$ cat config.mk
export PLATFORM = asap7
export DESIGN_NAME = inst_prefetch_queue_flat
export DESIGN_NICKNAME = d
export VERILOG_FILES = /design/src/rtl/inst_prefetch_queue_if.sv /design/src/rtl/inst_prefetch_queue.sv /design/src/flat_wrapper.sv
export SDC_FILE = /design/constraint.sdc
export NUM_CORES = 1
export LEC_CHECK = 0
export ABC_AREA = 1
export BUFFER_PORTS_ARGS = -buffer_cell BUFx2_ASAP7_75t_R
export CORE_MARGIN = 1
export CORE_UTILIZATION = 50
export CORNER = TC
export CTS_CLUSTER_SIZE = 24
export DETAILED_ROUTE_END_ITERATION = 12
export PLACE_DENSITY = 0.71
export REMOVE_ABC_BUFFERS = 1
export SLEW_MARGIN = 0
export SYNTH_ARGS = -nofsm -noshare
export SYNTH_HDL_FRONTEND = slang
export SYNTH_SLANG_ARGS = --single-unit
$ cat constraint.sdc
# times in ps, capacitances in fF
create_clock -name clk -period 422 [get_ports clk]
set_input_delay 0 -clock clk [delete_from_list [all_inputs] [get_ports clk]]
set_output_delay 0 -clock clk [all_outputs]
set_load 2 [all_outputs]
$ cat src/rtl/inst_prefetch_queue_if.sv
// Fetch-side bundle: instruction-memory request/response, IF/ID delivery and core control.
// master = prefetch queue side, slave = memory/core side.
interface inst_prefetch_queue_if;
    logic        imem_req;
    logic [31:0] imem_addr;
    logic        imem_rvalid;
    logic [31:0] imem_rdata;
    logic        inst_valid;
    logic [31:0] inst;
    logic [31:0] inst_pc;
    logic        inst_ready;
    logic        redirect;
    logic [31:0] redirect_pc;
    logic        halt;

    modport master (
        output imem_req, imem_addr, inst_valid, inst, inst_pc,
        input  imem_rvalid, imem_rdata, inst_ready, redirect, redirect_pc, halt
    );
    modport slave (
        input  imem_req, imem_addr, inst_valid, inst, inst_pc,
        output imem_rvalid, imem_rdata, inst_ready, redirect, redirect_pc, halt
    );
endinterface

$ cat src/rtl/inst_prefetch_queue.sv
// Sequential instruction prefetch FIFO feeding the core's IF/ID input (stall, flush-on-redirect, halt).
// Define IFQ_BYPASS_EN to let a response reach inst in the same cycle when the queue is empty.
module inst_prefetch_queue #(
    parameter int unsigned DEPTH    = 4,
    parameter logic [31:0] RESET_PC = 32'h0000_0000,
    parameter logic [31:0] NOP_INST = 32'h0000_0013
) (
    input  logic                  clk,
    input  logic                  rst_n,
    inst_prefetch_queue_if.master bus
);
    localparam int unsigned   AW      = $clog2(DEPTH);
    localparam int unsigned   CW      = AW + 1;
    localparam logic [CW-1:0] ONE     = CW'(1);
    localparam logic [CW:0]   DEPTH_W = DEPTH[CW:0];

    typedef enum logic [1:0] {S_RUN, S_DRAIN, S_HALT} state_e;

    state_e        state_q, state_d;
    logic [31:0]   fetch_pc_q, fetch_pc_d;
    logic [31:0]   pc_tag_q, pc_tag_d;
    logic [CW-1:0] outst_q, outst_d;
    logic [CW-1:0] discard_q, discard_d;
    logic [CW-1:0] count_q, count_d;
    logic [AW-1:0] rd_ptr_q, rd_ptr_d;
    logic [AW-1:0] wr_ptr_q, wr_ptr_d;
    logic [31:0]   word_q [DEPTH];
    logic [31:0]   tag_q  [DEPTH];

    logic rsp_live, accept, head_vld, byp, room, issue_state, issue, push, pop;

    // A response with nothing outstanding belongs to a request lost across reset.
    assign rsp_live = bus.imem_rvalid && (outst_q != '0);
    assign accept   = rsp_live && (discard_q == '0);
    assign head_vld = (count_q != '0);
    assign room     = ({1'b0, count_q} + {1'b0, outst_q}) < DEPTH_W;

`ifdef IFQ_BYPASS_EN
    assign byp = accept && !head_vld && !bus.redirect;
`else
    assign byp = 1'b0;
`endif

    // The last stale response of a drain re-enables fetch in the same cycle.
    assign issue_state = (state_q == S_RUN) ||
                         ((state_q == S_DRAIN) && rsp_live && (discard_q == ONE));
    assign issue = rst_n && issue_state && room && !bus.redirect && !bus.halt;
    assign pop   = head_vld && bus.inst_ready;
    assign push  = accept && !(byp && bus.inst_ready);

    assign bus.imem_req   = issue;
    assign bus.imem_addr  = fetch_pc_q;
    assign bus.inst_valid = head_vld || byp;
    assign bus.inst       = head_vld ? word_q[rd_ptr_q] : (byp ? bus.imem_rdata : NOP_INST);
    assign bus.inst_pc    = head_vld ? tag_q[rd_ptr_q]  : (byp ? pc_tag_q : 32'h0);

    always_comb begin
        state_d    = state_q;
        fetch_pc_d = fetch_pc_q;
        pc_tag_d   = pc_tag_q;
        discard_d  = discard_q;
        count_d    = count_q;
        rd_ptr_d   = rd_ptr_q;
        wr_ptr_d   = wr_ptr_q;
        outst_d    = outst_q + (issue ? ONE : '0) - (rsp_live ? ONE : '0);
        if (bus.redirect) begin
            fetch_pc_d = bus.redirect_pc;
            pc_tag_d   = bus.redirect_pc;
            count_d    = '0;
            rd_ptr_d   = '0;
            wr_ptr_d   = '0;
            discard_d  = outst_d;
            state_d    = (outst_d != '0) ? S_DRAIN : S_RUN;
        end else begin
            if (issue)                          fetch_pc_d = fetch_pc_q + 32'd4;
            if (rsp_live && discard_q != '0)    discard_d  = discard_q - ONE;
            if (accept)                         pc_tag_d   = pc_tag_q + 32'd4;
            if (push)                           wr_ptr_d   = wr_ptr_q + 1'b1;
            if (pop)                            rd_ptr_d   = rd_ptr_q + 1'b1;
            count_d = count_q + (push ? ONE : '0) - (pop ? ONE : '0);
            if (state_q == S_DRAIN && discard_d == '0) state_d = S_RUN;
        end
        if (bus.halt || state_q == S_HALT) state_d = S_HALT;
    end

    always_ff @(posedge clk or negedge rst_n) begin
        if (!rst_n) begin
            state_q    <= S_RUN;
            fetch_pc_q <= RESET_PC;
            pc_tag_q   <= RESET_PC;
            outst_q    <= '0;
            discard_q  <= '0;
            count_q    <= '0;
            rd_ptr_q   <= '0;
            wr_ptr_q   <= '0;
        end else begin
            state_q    <= state_d;
            fetch_pc_q <= fetch_pc_d;
            pc_tag_q   <= pc_tag_d;
            outst_q    <= outst_d;
            discard_q  <= discard_d;
            count_q    <= count_d;
            rd_ptr_q   <= rd_ptr_d;
            wr_ptr_q   <= wr_ptr_d;
        end
    end

    // Payload storage needs no reset: entries are only read while count_q covers them.
    always_ff @(posedge clk) begin
        if (push && !bus.redirect) begin
            word_q[wr_ptr_q] <= bus.imem_rdata;
            tag_q[wr_ptr_q]  <= pc_tag_q;
        end
    end
endmodule
$ cat src/flat_wrapper.sv
// flat-port wrapper written by rule: the top's interface ports become plain ports
module inst_prefetch_queue_flat 
#(
    parameter int unsigned DEPTH    = 4,
    parameter logic [31:0] RESET_PC = 32'h0000_0000,
    parameter logic [31:0] NOP_INST = 32'h0000_0013
)
  (clk, rst_n, bus_imem_req, bus_imem_addr, bus_inst_valid, bus_inst, bus_inst_pc, bus_imem_rvalid, bus_imem_rdata, bus_inst_ready, bus_redirect, bus_redirect_pc, bus_halt);
  inst_prefetch_queue_if bus_i ();
  input  logic clk;
  input  logic rst_n;
  output wire logic [$bits(bus_i.imem_req)-1:0] bus_imem_req;
  output wire logic [$bits(bus_i.imem_addr)-1:0] bus_imem_addr;
  output wire logic [$bits(bus_i.inst_valid)-1:0] bus_inst_valid;
  output wire logic [$bits(bus_i.inst)-1:0] bus_inst;
  output wire logic [$bits(bus_i.inst_pc)-1:0] bus_inst_pc;
  input wire logic [$bits(bus_i.imem_rvalid)-1:0] bus_imem_rvalid;
  input wire logic [$bits(bus_i.imem_rdata)-1:0] bus_imem_rdata;
  input wire logic [$bits(bus_i.inst_ready)-1:0] bus_inst_ready;
  input wire logic [$bits(bus_i.redirect)-1:0] bus_redirect;
  input wire logic [$bits(bus_i.redirect_pc)-1:0] bus_redirect_pc;
  input wire logic [$bits(bus_i.halt)-1:0] bus_halt;
  assign bus_imem_req = bus_i.imem_req;
  assign bus_imem_addr = bus_i.imem_addr;
  assign bus_inst_valid = bus_i.inst_valid;
  assign bus_inst = bus_i.inst;
  assign bus_inst_pc = bus_i.inst_pc;
  assign bus_i.imem_rvalid = bus_imem_rvalid;
  assign bus_i.imem_rdata = bus_imem_rdata;
  assign bus_i.inst_ready = bus_inst_ready;
  assign bus_i.redirect = bus_redirect;
  assign bus_i.redirect_pc = bus_redirect_pc;
  assign bus_i.halt = bus_halt;
  inst_prefetch_queue #(.DEPTH(DEPTH), .RESET_PC(RESET_PC), .NOP_INST(NOP_INST)) u_core (.clk(clk), .rst_n(rst_n), .bus(bus_i));
endmodule
==> results of run 1 <==
==> final timing paths <==
kind,start,to,depth (start not counted)
max reg2reg,u_core.outst_q[0],u_core.word_q[0][10],9
min reg2reg,u_core.tag_q[0][30],u_core.tag_q[0][30],2
max,u_core.outst_q[0],u_core.word_q[0][10],9
min in group asynchronous,rst_n,u_core.state_q[1],7
min,bus_redirect_pc[27],u_core.bus.imem_addr[27],7
max in group asynchronous,rst_n,u_core.bus.imem_addr[0],7
==> final cells by class <==
cell class                      count  area (um^2)
Multi-Input combinational cell   1235        119.0
Tie cell                           77        3.368
Timing Repair Buffer              507        39.05
Tap cell                          160        4.666
Sequential cell                   333        103.8
Inverter                          123        5.438
Clock inverter                      6       0.5103
Clock buffer                       27        6.590
Fill cell                        2415        186.4
==> power breakdown <==
| part | switching (uW) | internal, uW |
|---|---|---|
| Sequential | 159 | 1260 |
| Clock | 328 | 328 |
| Combinational | 773 | 774 |
==> metrics by stage <==
| step | setup TNS (ps) | instance area (um^2) | setup WS (ps) | power (uW) |
|---|---|---|---|---|
| 2_1_floorplan | -86946 | 231.6 | -533.0 | 2568 |
| 3_3_place_gp | 0 | 252.6 | 29.73 | 2910 |
| 3_5_place_dp | 0 | 252.6 | 22.59 | 2921 |
| 4_1_cts | 0 | 281.3 | 6.395 | 3629 |
| 5_1_grt | 0 | 282.4 | 0.9626 | 3747 |
| 6_report | 0 | 282.4 | 14.17 | 3627 |
==> worst max-delay path, cell delays in order (launching register included) <==
cell	delay, ps
DFFASRHQNx1	71
INVx1	23
OAI21x1	40
NOR2x2	33
NAND2x2	34
NOR2x2	30
NAND2x2	20
BUFx10	37
OA21x2	43
BUFx2	18
==> routing by layer <==
layer,GRT usage (%),vias to the layer above,part of all wire (%)
M6,0,0,0
M2,27.14,9697,40
M7,0,-,0
M3,22.24,988,48
M5,1.654,0,2.0
M4,2.097,100,10
M1,-,6939,-
==> kinds of logic (layout without fill, tap and decap cells) <==
group / Yosys count / count (layout) / share of synthesized area (%)
other: 1 / 77 / 0.01843
adders and majority gates: 2 / 2 / 0.1720
AOI/OAI and AO/OA: 747 / 747 / 30.55
buffers and inverters: 244 / 663 / 6.101
and+or+nand+nor: 458 / 458 / 17.51
xor gates and xnor gates: 28 / 28 / 1.892
DFF: 333 / 333 / 43.75
==> sequential cells by signal, summed over array words and instances, names as in the netlist <==
register,cells
u_core.bus.imem_addr,31
u_core.pc_tag_q,31
u_core.count_q,3
u_core.discard_q,3
u_core.outst_q,3
u_core.tag_q,128
u_core.wr_ptr_q,2
u_core.word_q,128
u_core.rd_ptr_q,2
u_core.state_q,2
==> layout by cell type, fill, tap and decap left out, types with 2 or more instances in the layout <==
master	Yosys	layout
INVx2	1	2
AND4x1	4	4
DFFASRHQNx1	77	77
AOI22x1	5	5
BUFx24	0	2
AND3x1	23	23
BUFx6f	0	10
BUFx3	18	27
NOR3x1	4	4
INVx3	0	5
AOI21x1	88	88
NOR2x2	2	2
OAI21x1	39	39
BUFx8	0	4
BUFx4f	0	5
AO21x1	456	456
INVx1	122	120
DFFHQNx1	256	256
BUFx16f	0	16
OR2x2	2	2
XOR2x2	28	28
FAx1	2	2
NAND2x1	160	160
OR3x1	10	10
BUFx2	103	468
OA21x2	137	137
BUFx10	0	2
AO221x1	14	14
OA211x2	3	3
AO22x1	2	2
TIEHIx1	1	77
NAND3x1	11	11
NOR2x1	191	191
AND2x2	46	46
NAND2x2	2	2
==> timing repair <==
item	in CTS	in global routing
setup endpoints to repair	0	47
hold endpoints to repair	277	7
setup buffers	0	9
hold buffers	295	5
==> flow_summary_export.csv, run 1 <==
group,metric,value,unit
timing,final.period_utilization,96.64,%
clock_network,cts_tree,"done",
synth,ys_types,34,
timing,slew_viol_final,0,
floorplan,ios,168,
routing,m2_length,2058,um
routing,vias,17720,
timing,worst_pin_slew,234.5,ps
routing,drc,0,
routing,wl_per_cell,2.110,um
cells_and_area,drive_above_1_share,33.15,%
min_path,hold_class,"input port to register",
timing,timing.max_slew.rel_slack,26.73,%
grt,grt_pass1_wl,8224,um
worst_setup_path,worst_setup_path_start_kind,"register",
cells_and_area,postLayoutCoreUtil,60.24,%
grt,grt_max_degree,89,
timing,setup_viol,0,
synth,ys.flop_type,"DFFHQNx1",
synth,synthTopCellsByArea,"DFFHQNx1 (31%), AO21x1 (17%), DFFASRHQNx1 (12%)",
routing,drtPass1Iterations,4,
floorplan,fp.dieArea,565.8,um^2
synth,ys_ff_latch,333,
place,numPortBuffers,167,
synth,synth_warnings,1,
floorplan,die_w,23.79,um
synth,synth.most_common_cell,"AO21x1",
synth,synth-async-reset-ratio,23.12,%
place,place.gp.congestion,0.5414,
timing,fin_skew,8.529,ps
synth,synth_cells,1813,
clock_network,clk_pin_slew,17,ps
routing,vias_per_cell,7.182,
synth,avgSynthCellArea,0.1309,um^2
power_and_ir_drop,leakagePower,0.2418,uW
routing,ant_nets,0,
worst_setup_path,endpoint_kind,"register",
worst_setup_path,r2r_setup_slack,14,ps
grt,grt_util_all_layers,10.89,%
outcome,status,"finished, final reports clean",
place,hpwl,3279,um
floorplan,coreArea,468.9,um^2
floorplan,rows,80,
cells_and_area,area_delta_synth_final,19.01,%
worst_setup_path,worstSetupPathType,"register to register",
cells_and_area,antenna_cells,0,
synth,yosys.area.top_type,"DFFHQNx1",
grt,first_global_vias,16380,
worst_setup_path,worstPathMaxFanout,83,
timing,whs,4.208,ps
timing,max_freq,2.452,GHz
synth,yosysSeqAreaShare,43.75,%
synth,synthTopCellsByCount,"AO21x1 (456), DFFHQNx1 (256), NOR2x1 (191)",
clock_network,cts.sinks,333,
place,place_inst,2126,
timing,rsz0062_at_grt,"no",
clock_network,clk_latency,90,ps
floorplan,die_height,23.79,um
clock_network,clk_path_buf_depth,3,
power_and_ir_drop,ir_drop,6749,uV
floorplan,start_util,50.61,%
clock_network,htreeDepth,1,
synth,syn_area,237.3,um^2
clock_network,cts_made_buffers,19,
routing,wl_m3,2521,um
grt,grt_remaining_overflow,0,
power_and_ir_drop,cellPowerDensity,12840,nW/um^2
routing,wirelength,5208,um
worst_setup_path,worstPathRequired,496,ps
synth,synth.top_cell.area_share,31.46,%
routing,drtIter0Drc,335,
timing,period_needed,407.8,ps
clock_network,root_buffer,"BUFx8",
worst_setup_path,arrival,482,ps
timing,hold_viol,0,
routing,route.m4.wl,525,um
cells_and_area,num-nets-final,2368,
run,max-cap-violations,0,
cells_and_area,final_cells,2468,
No activity file was read; power rests on OpenSTA's default activity.
==> run 2, diff against run 1 <==
--- a/config.mk
+++ b/config.mk
@@ -10,8 +10,10 @@
 export CORE_MARGIN = 1
 export CORE_UTILIZATION = 50
 export CORNER = TC
+export CTS_CLUSTER_DIAMETER = 10
 export CTS_CLUSTER_SIZE = 24
 export DETAILED_ROUTE_END_ITERATION = 12
+export GPL_TIMING_DRIVEN = 0
 export PLACE_DENSITY = 0.71
 export REMOVE_ABC_BUFFERS = 1
 export SLEW_MARGIN = 0
==> run 2 against run 1 <==
  * The flow now finishes with violations (hold timing)
  * Critical endpoint is now u_core.word_q[3][17]
  * Clock power is 4.0% lower
  * Largest power group unchanged
  * Via count is 2.6% higher
  * Wire length is 7.3% higher
  * Clock skew is 1.5 ps higher
==> flow_summary_export.csv, run 2 (synthesized netlist as in run 1, its figures left out) <==
group,metric,value,unit
min_path,hold_class,"input port to register",
worst_setup_path,worstPathMaxFanout,14,
timing,slew_viol_final,0,
cells_and_area,num-nets-final,2396,
place,numPortBuffers,167,
timing,max_freq,2.422,GHz
worst_setup_path,worstPathRequired,496,ps
floorplan,die_w,23.79,um
clock_network,cts_tree,"done",
place,place.gp.congestion,0.5441,
grt,grt_max_degree,63,
routing,wirelength,5589,um
grt,grt_pass1_wl,8803,um
clock_network,clk_latency,89,ps
power_and_ir_drop,p_comb_share,45.0,%
clock_network,root_buffer,"BUFx8",
clock_network,clk_pin_slew,17,ps
grt,grt_util_all_layers,11.77,%
cells_and_area,postLayoutCellArea,291.4,um^2
outcome,violations,"hold timing",
cells_and_area,reg.largest.list,"u_core.tag_q x128, u_core.word_q x128",
timing,worst_pin_slew,199.8,ps
power_and_ir_drop,ir_drop,7582,uV
routing,wl_m3,2729,um
clock_network,cts_made_buffers,18,
timing,hold_viol,1,
routing,drtPass1Iterations,4,
power_and_ir_drop,intPower,2437,uW
timing,period_needed,412.9,ps
power_and_ir_drop,p_clk_share,16.9,%
cells_and_area,drive_above_1_share,34.13,%
grt,first_global_vias,17000,
routing,route.m4.wl,580,um
routing,wl_per_cell,2.243,um
power_and_ir_drop,p_seq_share,38.1,%
routing,m2_length,2179,um
power_and_ir_drop,switching_share,34.69,%
routing,drtIter0Drc,258,
outcome,status,"finished, violations left",
worst_setup_path,endpoint_kind,"register",
cells_and_area,antenna_cells,0,
timing,whs,-0.9171,ps
routing,maxUsedRoutingLayer,"M5",
floorplan,start_util,50.61,%
floorplan,ios,168,
floorplan,coreArea,468.9,um^2
timing,timing.max_slew.rel_slack,37.57,%
routing,ant_nets,0,
clock_network,htreeDepth,1,
cells_and_area,mostFrequentLayoutCells,"AO21x1 (456), BUFx2 (456), DFFHQNx1 (256)",
clock_network,clk_path_buf_depth,3,
clock_network,cts.sinks,333,
routing,vias_per_cell,7.300,
worst_setup_path,worst_setup_path_start_kind,"register",
routing,drc,0,
grt,grt_remaining_overflow,0,
worst_setup_path,arrival,487,ps
power_and_ir_drop,leakagePower,0.2626,uW
place,placed_area,258.5,um^2
worst_setup_path,worstSetupPathType,"register to register",
cells_and_area,area_delta_synth_final,22.77,%
run,max-cap-violations,0,
floorplan,fp.dieArea,565.8,um^2
power_and_ir_drop,cellPowerDensity,12810,nW/um^2
routing,vias,18190,
power_and_ir_drop,power_switching,1294,uW
timing,fin_skew,9.997,ps
timing,final.period_utilization,97.85,%
floorplan,die_height,23.79,um
floorplan,rows,80,
timing,setup_viol,0,
place,hpwl,3489,um
[run 2: cell types whose count changed in the layout (fill, tap and decap cells not counted), sizes merged]
cell / change
INV: -6
CKINVDC: +4
BUF: +22
NOR2: +2
NAND2: +1
AND2: +1
[run 2: critical path: stages, from the launching register on]
cell,delay (ps)
DFFASRHQNx1,74
NAND2x1,32
OAI21x1,27
NOR2x2,26
NAND2x2,22
OR3x2,71
BUFx6f,38
BUFx6f,28
BUFx10,31
NAND2x1,13
OA21x2,22
[run 2: routing by layer]
| layer | track usage, % | up-vias |
|---|---|---|
| M1 | - | 6995 |
| M2 | 29.25 | 10000 |
| M3 | 24.32 | 1098 |
| M4 | 2.207 | 98 |
| M5 | 1.540 | 0 |
| M6 | 0 | 0 |
| M7 | 0 | - |
[run 2: area by class of cell]
cell class	instances	area, um^2
fillers	2352	177.5
multi-input cells	1239	119.8
flip-flops and latches	333	103.8
repair buffers	531	46.54
clock buffers	25	6.094
inverters	123	5.919
well taps	160	4.666
tie cells	77	3.368
clock inverters	3	0.9914
repair inverters	1	0.1166
[run 2: worst paths after layout]
check | to | cells after the start | slack, ps | start
worst max register to register | u_core.word_q[3][17] | 10 | 9 | u_core.outst_q[2]
worst min-delay path | u_core.discard_q[0] | 3 | -0.9 | bus_redirect
max in group asynchronous | u_core.pc_tag_q[25] | 6 | 359 | rst_n
min in group asynchronous | u_core.bus.imem_addr[3] | 7 | 9 | rst_n
worst min register to register | u_core.tag_q[0][30] | 2 | 64 | u_core.tag_q[0][30]
worst max-delay path | u_core.word_q[3][17] | 10 | 9 | u_core.outst_q[2]
[run 2: power by group through the flow]
| stage | clock (uW) | combinational, uW | sequential, uW |
|---|---|---|---|
| global route | 658 | 1760 | 1430 |
| detailed placement | 0 | 1540 | 1460 |
| CTS | 633 | 1660 | 1420 |
| finish | 629 | 1680 | 1420 |
| floorplan | 0 | 1100 | 1460 |
| global placement | 0 | 1220 | 1470 |
[run 2: what timing repair did]
action,in CTS,in global routing
pin swaps,5,2
setup buffers,7,18
hold buffers,286,2
setup endpoints to repair,336,125
resized for setup,31,6
cloned,7,1
hold endpoints to repair,275,9
[run 2: metrics by stage]
stage / power (uW) / TNS [ps] / util, % / setup slack, ps / cells
floorplan: 2568 / -86946 / - / -533.0 / 1768
global placement: 2693 / -183538 / 52.98 / -1094 / 2095
detailed placement: 3001 / -40679 / 55.14 / -202.4 / 2144
CTS: 3718 / 0 / 61.74 / 0.1643 / 2472
global route: 3855 / -1.077 / 62.14 / -0.4776 / 2492
finish: 3731 / 0 / 62.14 / 9.055 / 2492
==> run 3, diff against run 2 <==
--- a/config.mk
+++ b/config.mk
@@ -14,7 +14,7 @@
 export CTS_CLUSTER_SIZE = 24
 export DETAILED_ROUTE_END_ITERATION = 12
 export GPL_TIMING_DRIVEN = 0
-export PLACE_DENSITY = 0.71
+export PLACE_DENSITY = 0.73
 export REMOVE_ABC_BUFFERS = 1
 export SLEW_MARGIN = 0
 export SYNTH_ARGS = -nofsm -noshare
==> constraint.sdc (replaced) <==
# times in ps, capacitances in fF
create_clock -name clk -period 370 [get_ports clk]
set_input_delay 0 -clock clk [delete_from_list [all_inputs] [get_ports clk]]
set_output_delay 0 -clock clk [all_outputs]
set_load 2 [all_outputs]
==> run 3 against run 2 <==
  * The run now ends clean
  * Final area grew 1.3%
  * Wire length grew 1.7%
  * Combinational power grew 17%
  * Setup slack lost 8.4 ps
  * Hold slack gained 1.7 ps
  * Critical path depth grew 2
  * Sequential power grew 14%
  * Clock power grew 27%
  * Global-route usage shrank 0.084 points
  * Clock skew shrank 0.52 ps
  * Sequential share of layout area shrank 0.44 points
  * Via count grew 1.5%
  * Critical path type unchanged
  * Largest cell class unchanged
  * Highest routed layer unchanged
==> flow_summary_export.csv, run 3 (synthesized netlist as in run 1, its figures left out) <==
group,metric,value,unit
place,numPortBuffers,167,
timing,setup_tns,0,ps
timing,hold_viol,0,
cells_and_area,reg.largest.list,"u_core.tag_q x128, u_core.word_q x128",
worst_setup_path,endpoint_kind,"register",
timing,fin_skew,9.477,ps
cells_and_area,num-nets-final,2417,
timing,period_needed,369.4,ps
worst_setup_path,r2r_setup_slack,0.6,ps
floorplan,die_w,23.79,um
clock_network,clk_path_buf_depth,3,
grt,grt_util_all_layers,11.69,%
floorplan,die_height,23.79,um
cells_and_area,drive_above_1_share,35.02,%
cells_and_area,fill_cells,2270,
worst_setup_path,worstSetupPathType,"register to register",
worst_setup_path,arrival,437,ps
routing,drtPass1Iterations,4,
floorplan,ios,168,
grt,grt_remaining_overflow,0,
place,hpwl,3494,um
floorplan,fp.dieArea,565.8,um^2
clock_network,cts_tree,"done",
power_and_ir_drop,leakagePower,0.2697,uW
grt,grt_max_degree,63,
cells_and_area,seqCellArea,103.8,um^2
run,max-cap-violations,0,
timing,timing.max_slew.rel_slack,36.07,%
power_and_ir_drop,ir_drop,9113,uV
worst_setup_path,r2r-end,"u_core.state_q[0]",
cells_and_area,final_cells,2513,
worst_setup_path,r2r-start,"u_core.outst_q[0]",
place,place.gp.congestion,0.5432,
timing,max_freq,2.707,GHz
min_path,hold_class,"input port to register",
routing,wl_per_cell,2.262,um
cells_and_area,layout_commonest_cell,"AO21x1",
clock_network,cts.sinks,333,
worst_setup_path,worstPathMaxFanout,4,
routing,ant_nets,0,
timing,final.period_utilization,99.83,%
grt,grt_pass1_wl,8709,um
routing,drtIter0Drc,291,
routing,route.m4.wl,590,um
routing,m2_length,2129,um
worst_setup_path,endpoint,"u_core.state_q[0]",
routing,wirelength,5685,um
outcome,status,"finished, final reports clean",
routing,wl_m3,2856,um
floorplan,rows,80,
timing,slew_viol_final,0,
worst_setup_path,worstPathRequired,438,ps
clock_network,root_buffer,"BUFx8",
floorplan,start_util,50.61,%
cells_and_area,area_delta_synth_final,24.30,%
routing,vias_per_cell,7.346,
clock_network,htreeDepth,1,
clock_network,cts_made_buffers,19,
worst_setup_path,worst_setup_path_start_kind,"register",
grt,first_global_vias,16910,
timing,rsz0062_at_grt,"yes",
worst_setup_path,cp-startpoint,"u_core.outst_q[0]",
place,place_inst,2144,
routing,drc,0,
timing,worst_pin_slew,204.6,ps
cells_and_area,multiInputGateArea,120.3,um^2
worst_setup_path,r2r.worst_path.cells,12,
floorplan,coreArea,468.9,um^2
timing,setup_viol,0,
cells_and_area,mostFrequentLayoutCells,"AO21x1 (456), BUFx2 (451), DFFHQNx1 (256)",
clock_network,clk_latency,89,ps
cells_and_area,antenna_cells,0,
routing,vias,18460,
power_and_ir_drop,cellPowerDensity,14890,nW/um^2
clock_network,clk_pin_slew,20,ps
[run 3: worst min path at each step]
stage                              from                        to  slack [ps]  depth (start not counted)
CTS                 bus_redirect_pc[14]  u_core.bus.imem_addr[14]        0.01                          6
global placement     bus_redirect_pc[0]   u_core.bus.imem_addr[0]          24                          2
global route         bus_redirect_pc[8]   u_core.bus.imem_addr[8]       -0.07                          6
finish                     bus_redirect       u_core.discard_q[0]         0.8                          3
floorplan                         rst_n   u_core.bus.imem_addr[0]         -21                          0
detailed placement                rst_n         u_core.state_q[1]          23                          1
[run 3: power by group]
part	switching (uW)	internal [uW]	total, uW
sequential	181	1440	1620
combinational	944	1030	1970
clock	382	416	798
total	1510	2880	4390
[run 3: timing repair]
item,4_1_cts,5_1_grt
hold buffers,283,1
setup buffers,31,20
endpoints found under the setup margin,383,109
pin swaps,12,12
resized for setup,32,19
hold endpoints to repair,276,1
gates cloned,6,3
[run 3: layout make-up]
class,instances,share of cell area [%]
well taps,160,1.582
clock buffers,26,2.417
tie cells,77,1.142
inverters,123,2.041
clock inverters,3,0.2274
multi-input cells,1240,40.78
repair inverters,1,0.03954
repair buffers,550,16.57
flip-flops and latches,333,35.20
[run 3: per-stage QoR]
| step | worst slack (ps) | utilization, % | power (uW) | hold WS (ps) | cell area, um^2 |
|---|---|---|---|---|---|
| finish | 0.6344 | 62.91 | 4392 | 0.7828 | 295.0 |
| global route | -12.76 | 62.91 | 4525 | -0.07392 | 295.0 |
| global placement | -1100 | 52.98 | 3011 | 24.33 | 248.4 |
| CTS | 0.9613 | 62.34 | 4353 | 0.01497 | 292.3 |
| detailed placement | -263.7 | 55.21 | 3425 | 23.35 | 258.9 |
| floorplan | -585.0 | - | 2884 | -21.16 | 231.6 |
[run 3: worst max-delay path, stage by stage (launching register included)]
cell         delay [ps]
DFFASRHQNx1          69
INVx2                17
OAI21x1              28
BUFx3                28
OAI21x1              14
INVx2                20
NOR3x1               17
OAI21x1              19
INVx1                15
FAx1                 61
NAND2x1              28
AOI21x1              14
OAI21x1              14
[run 3: routing by layer]
layer | global-route usage (%) | part of all wire [%] | vias up
M7 | 0 | 0 | -
M1 | - | - | 7038
M4 | 2.180 | 10 | 112
M5 | 1.625 | 1.9 | 0
M6 | 0 | 0 | 0
M2 | 28.09 | 37 | 10180
M3 | 24.86 | 50 | 1135
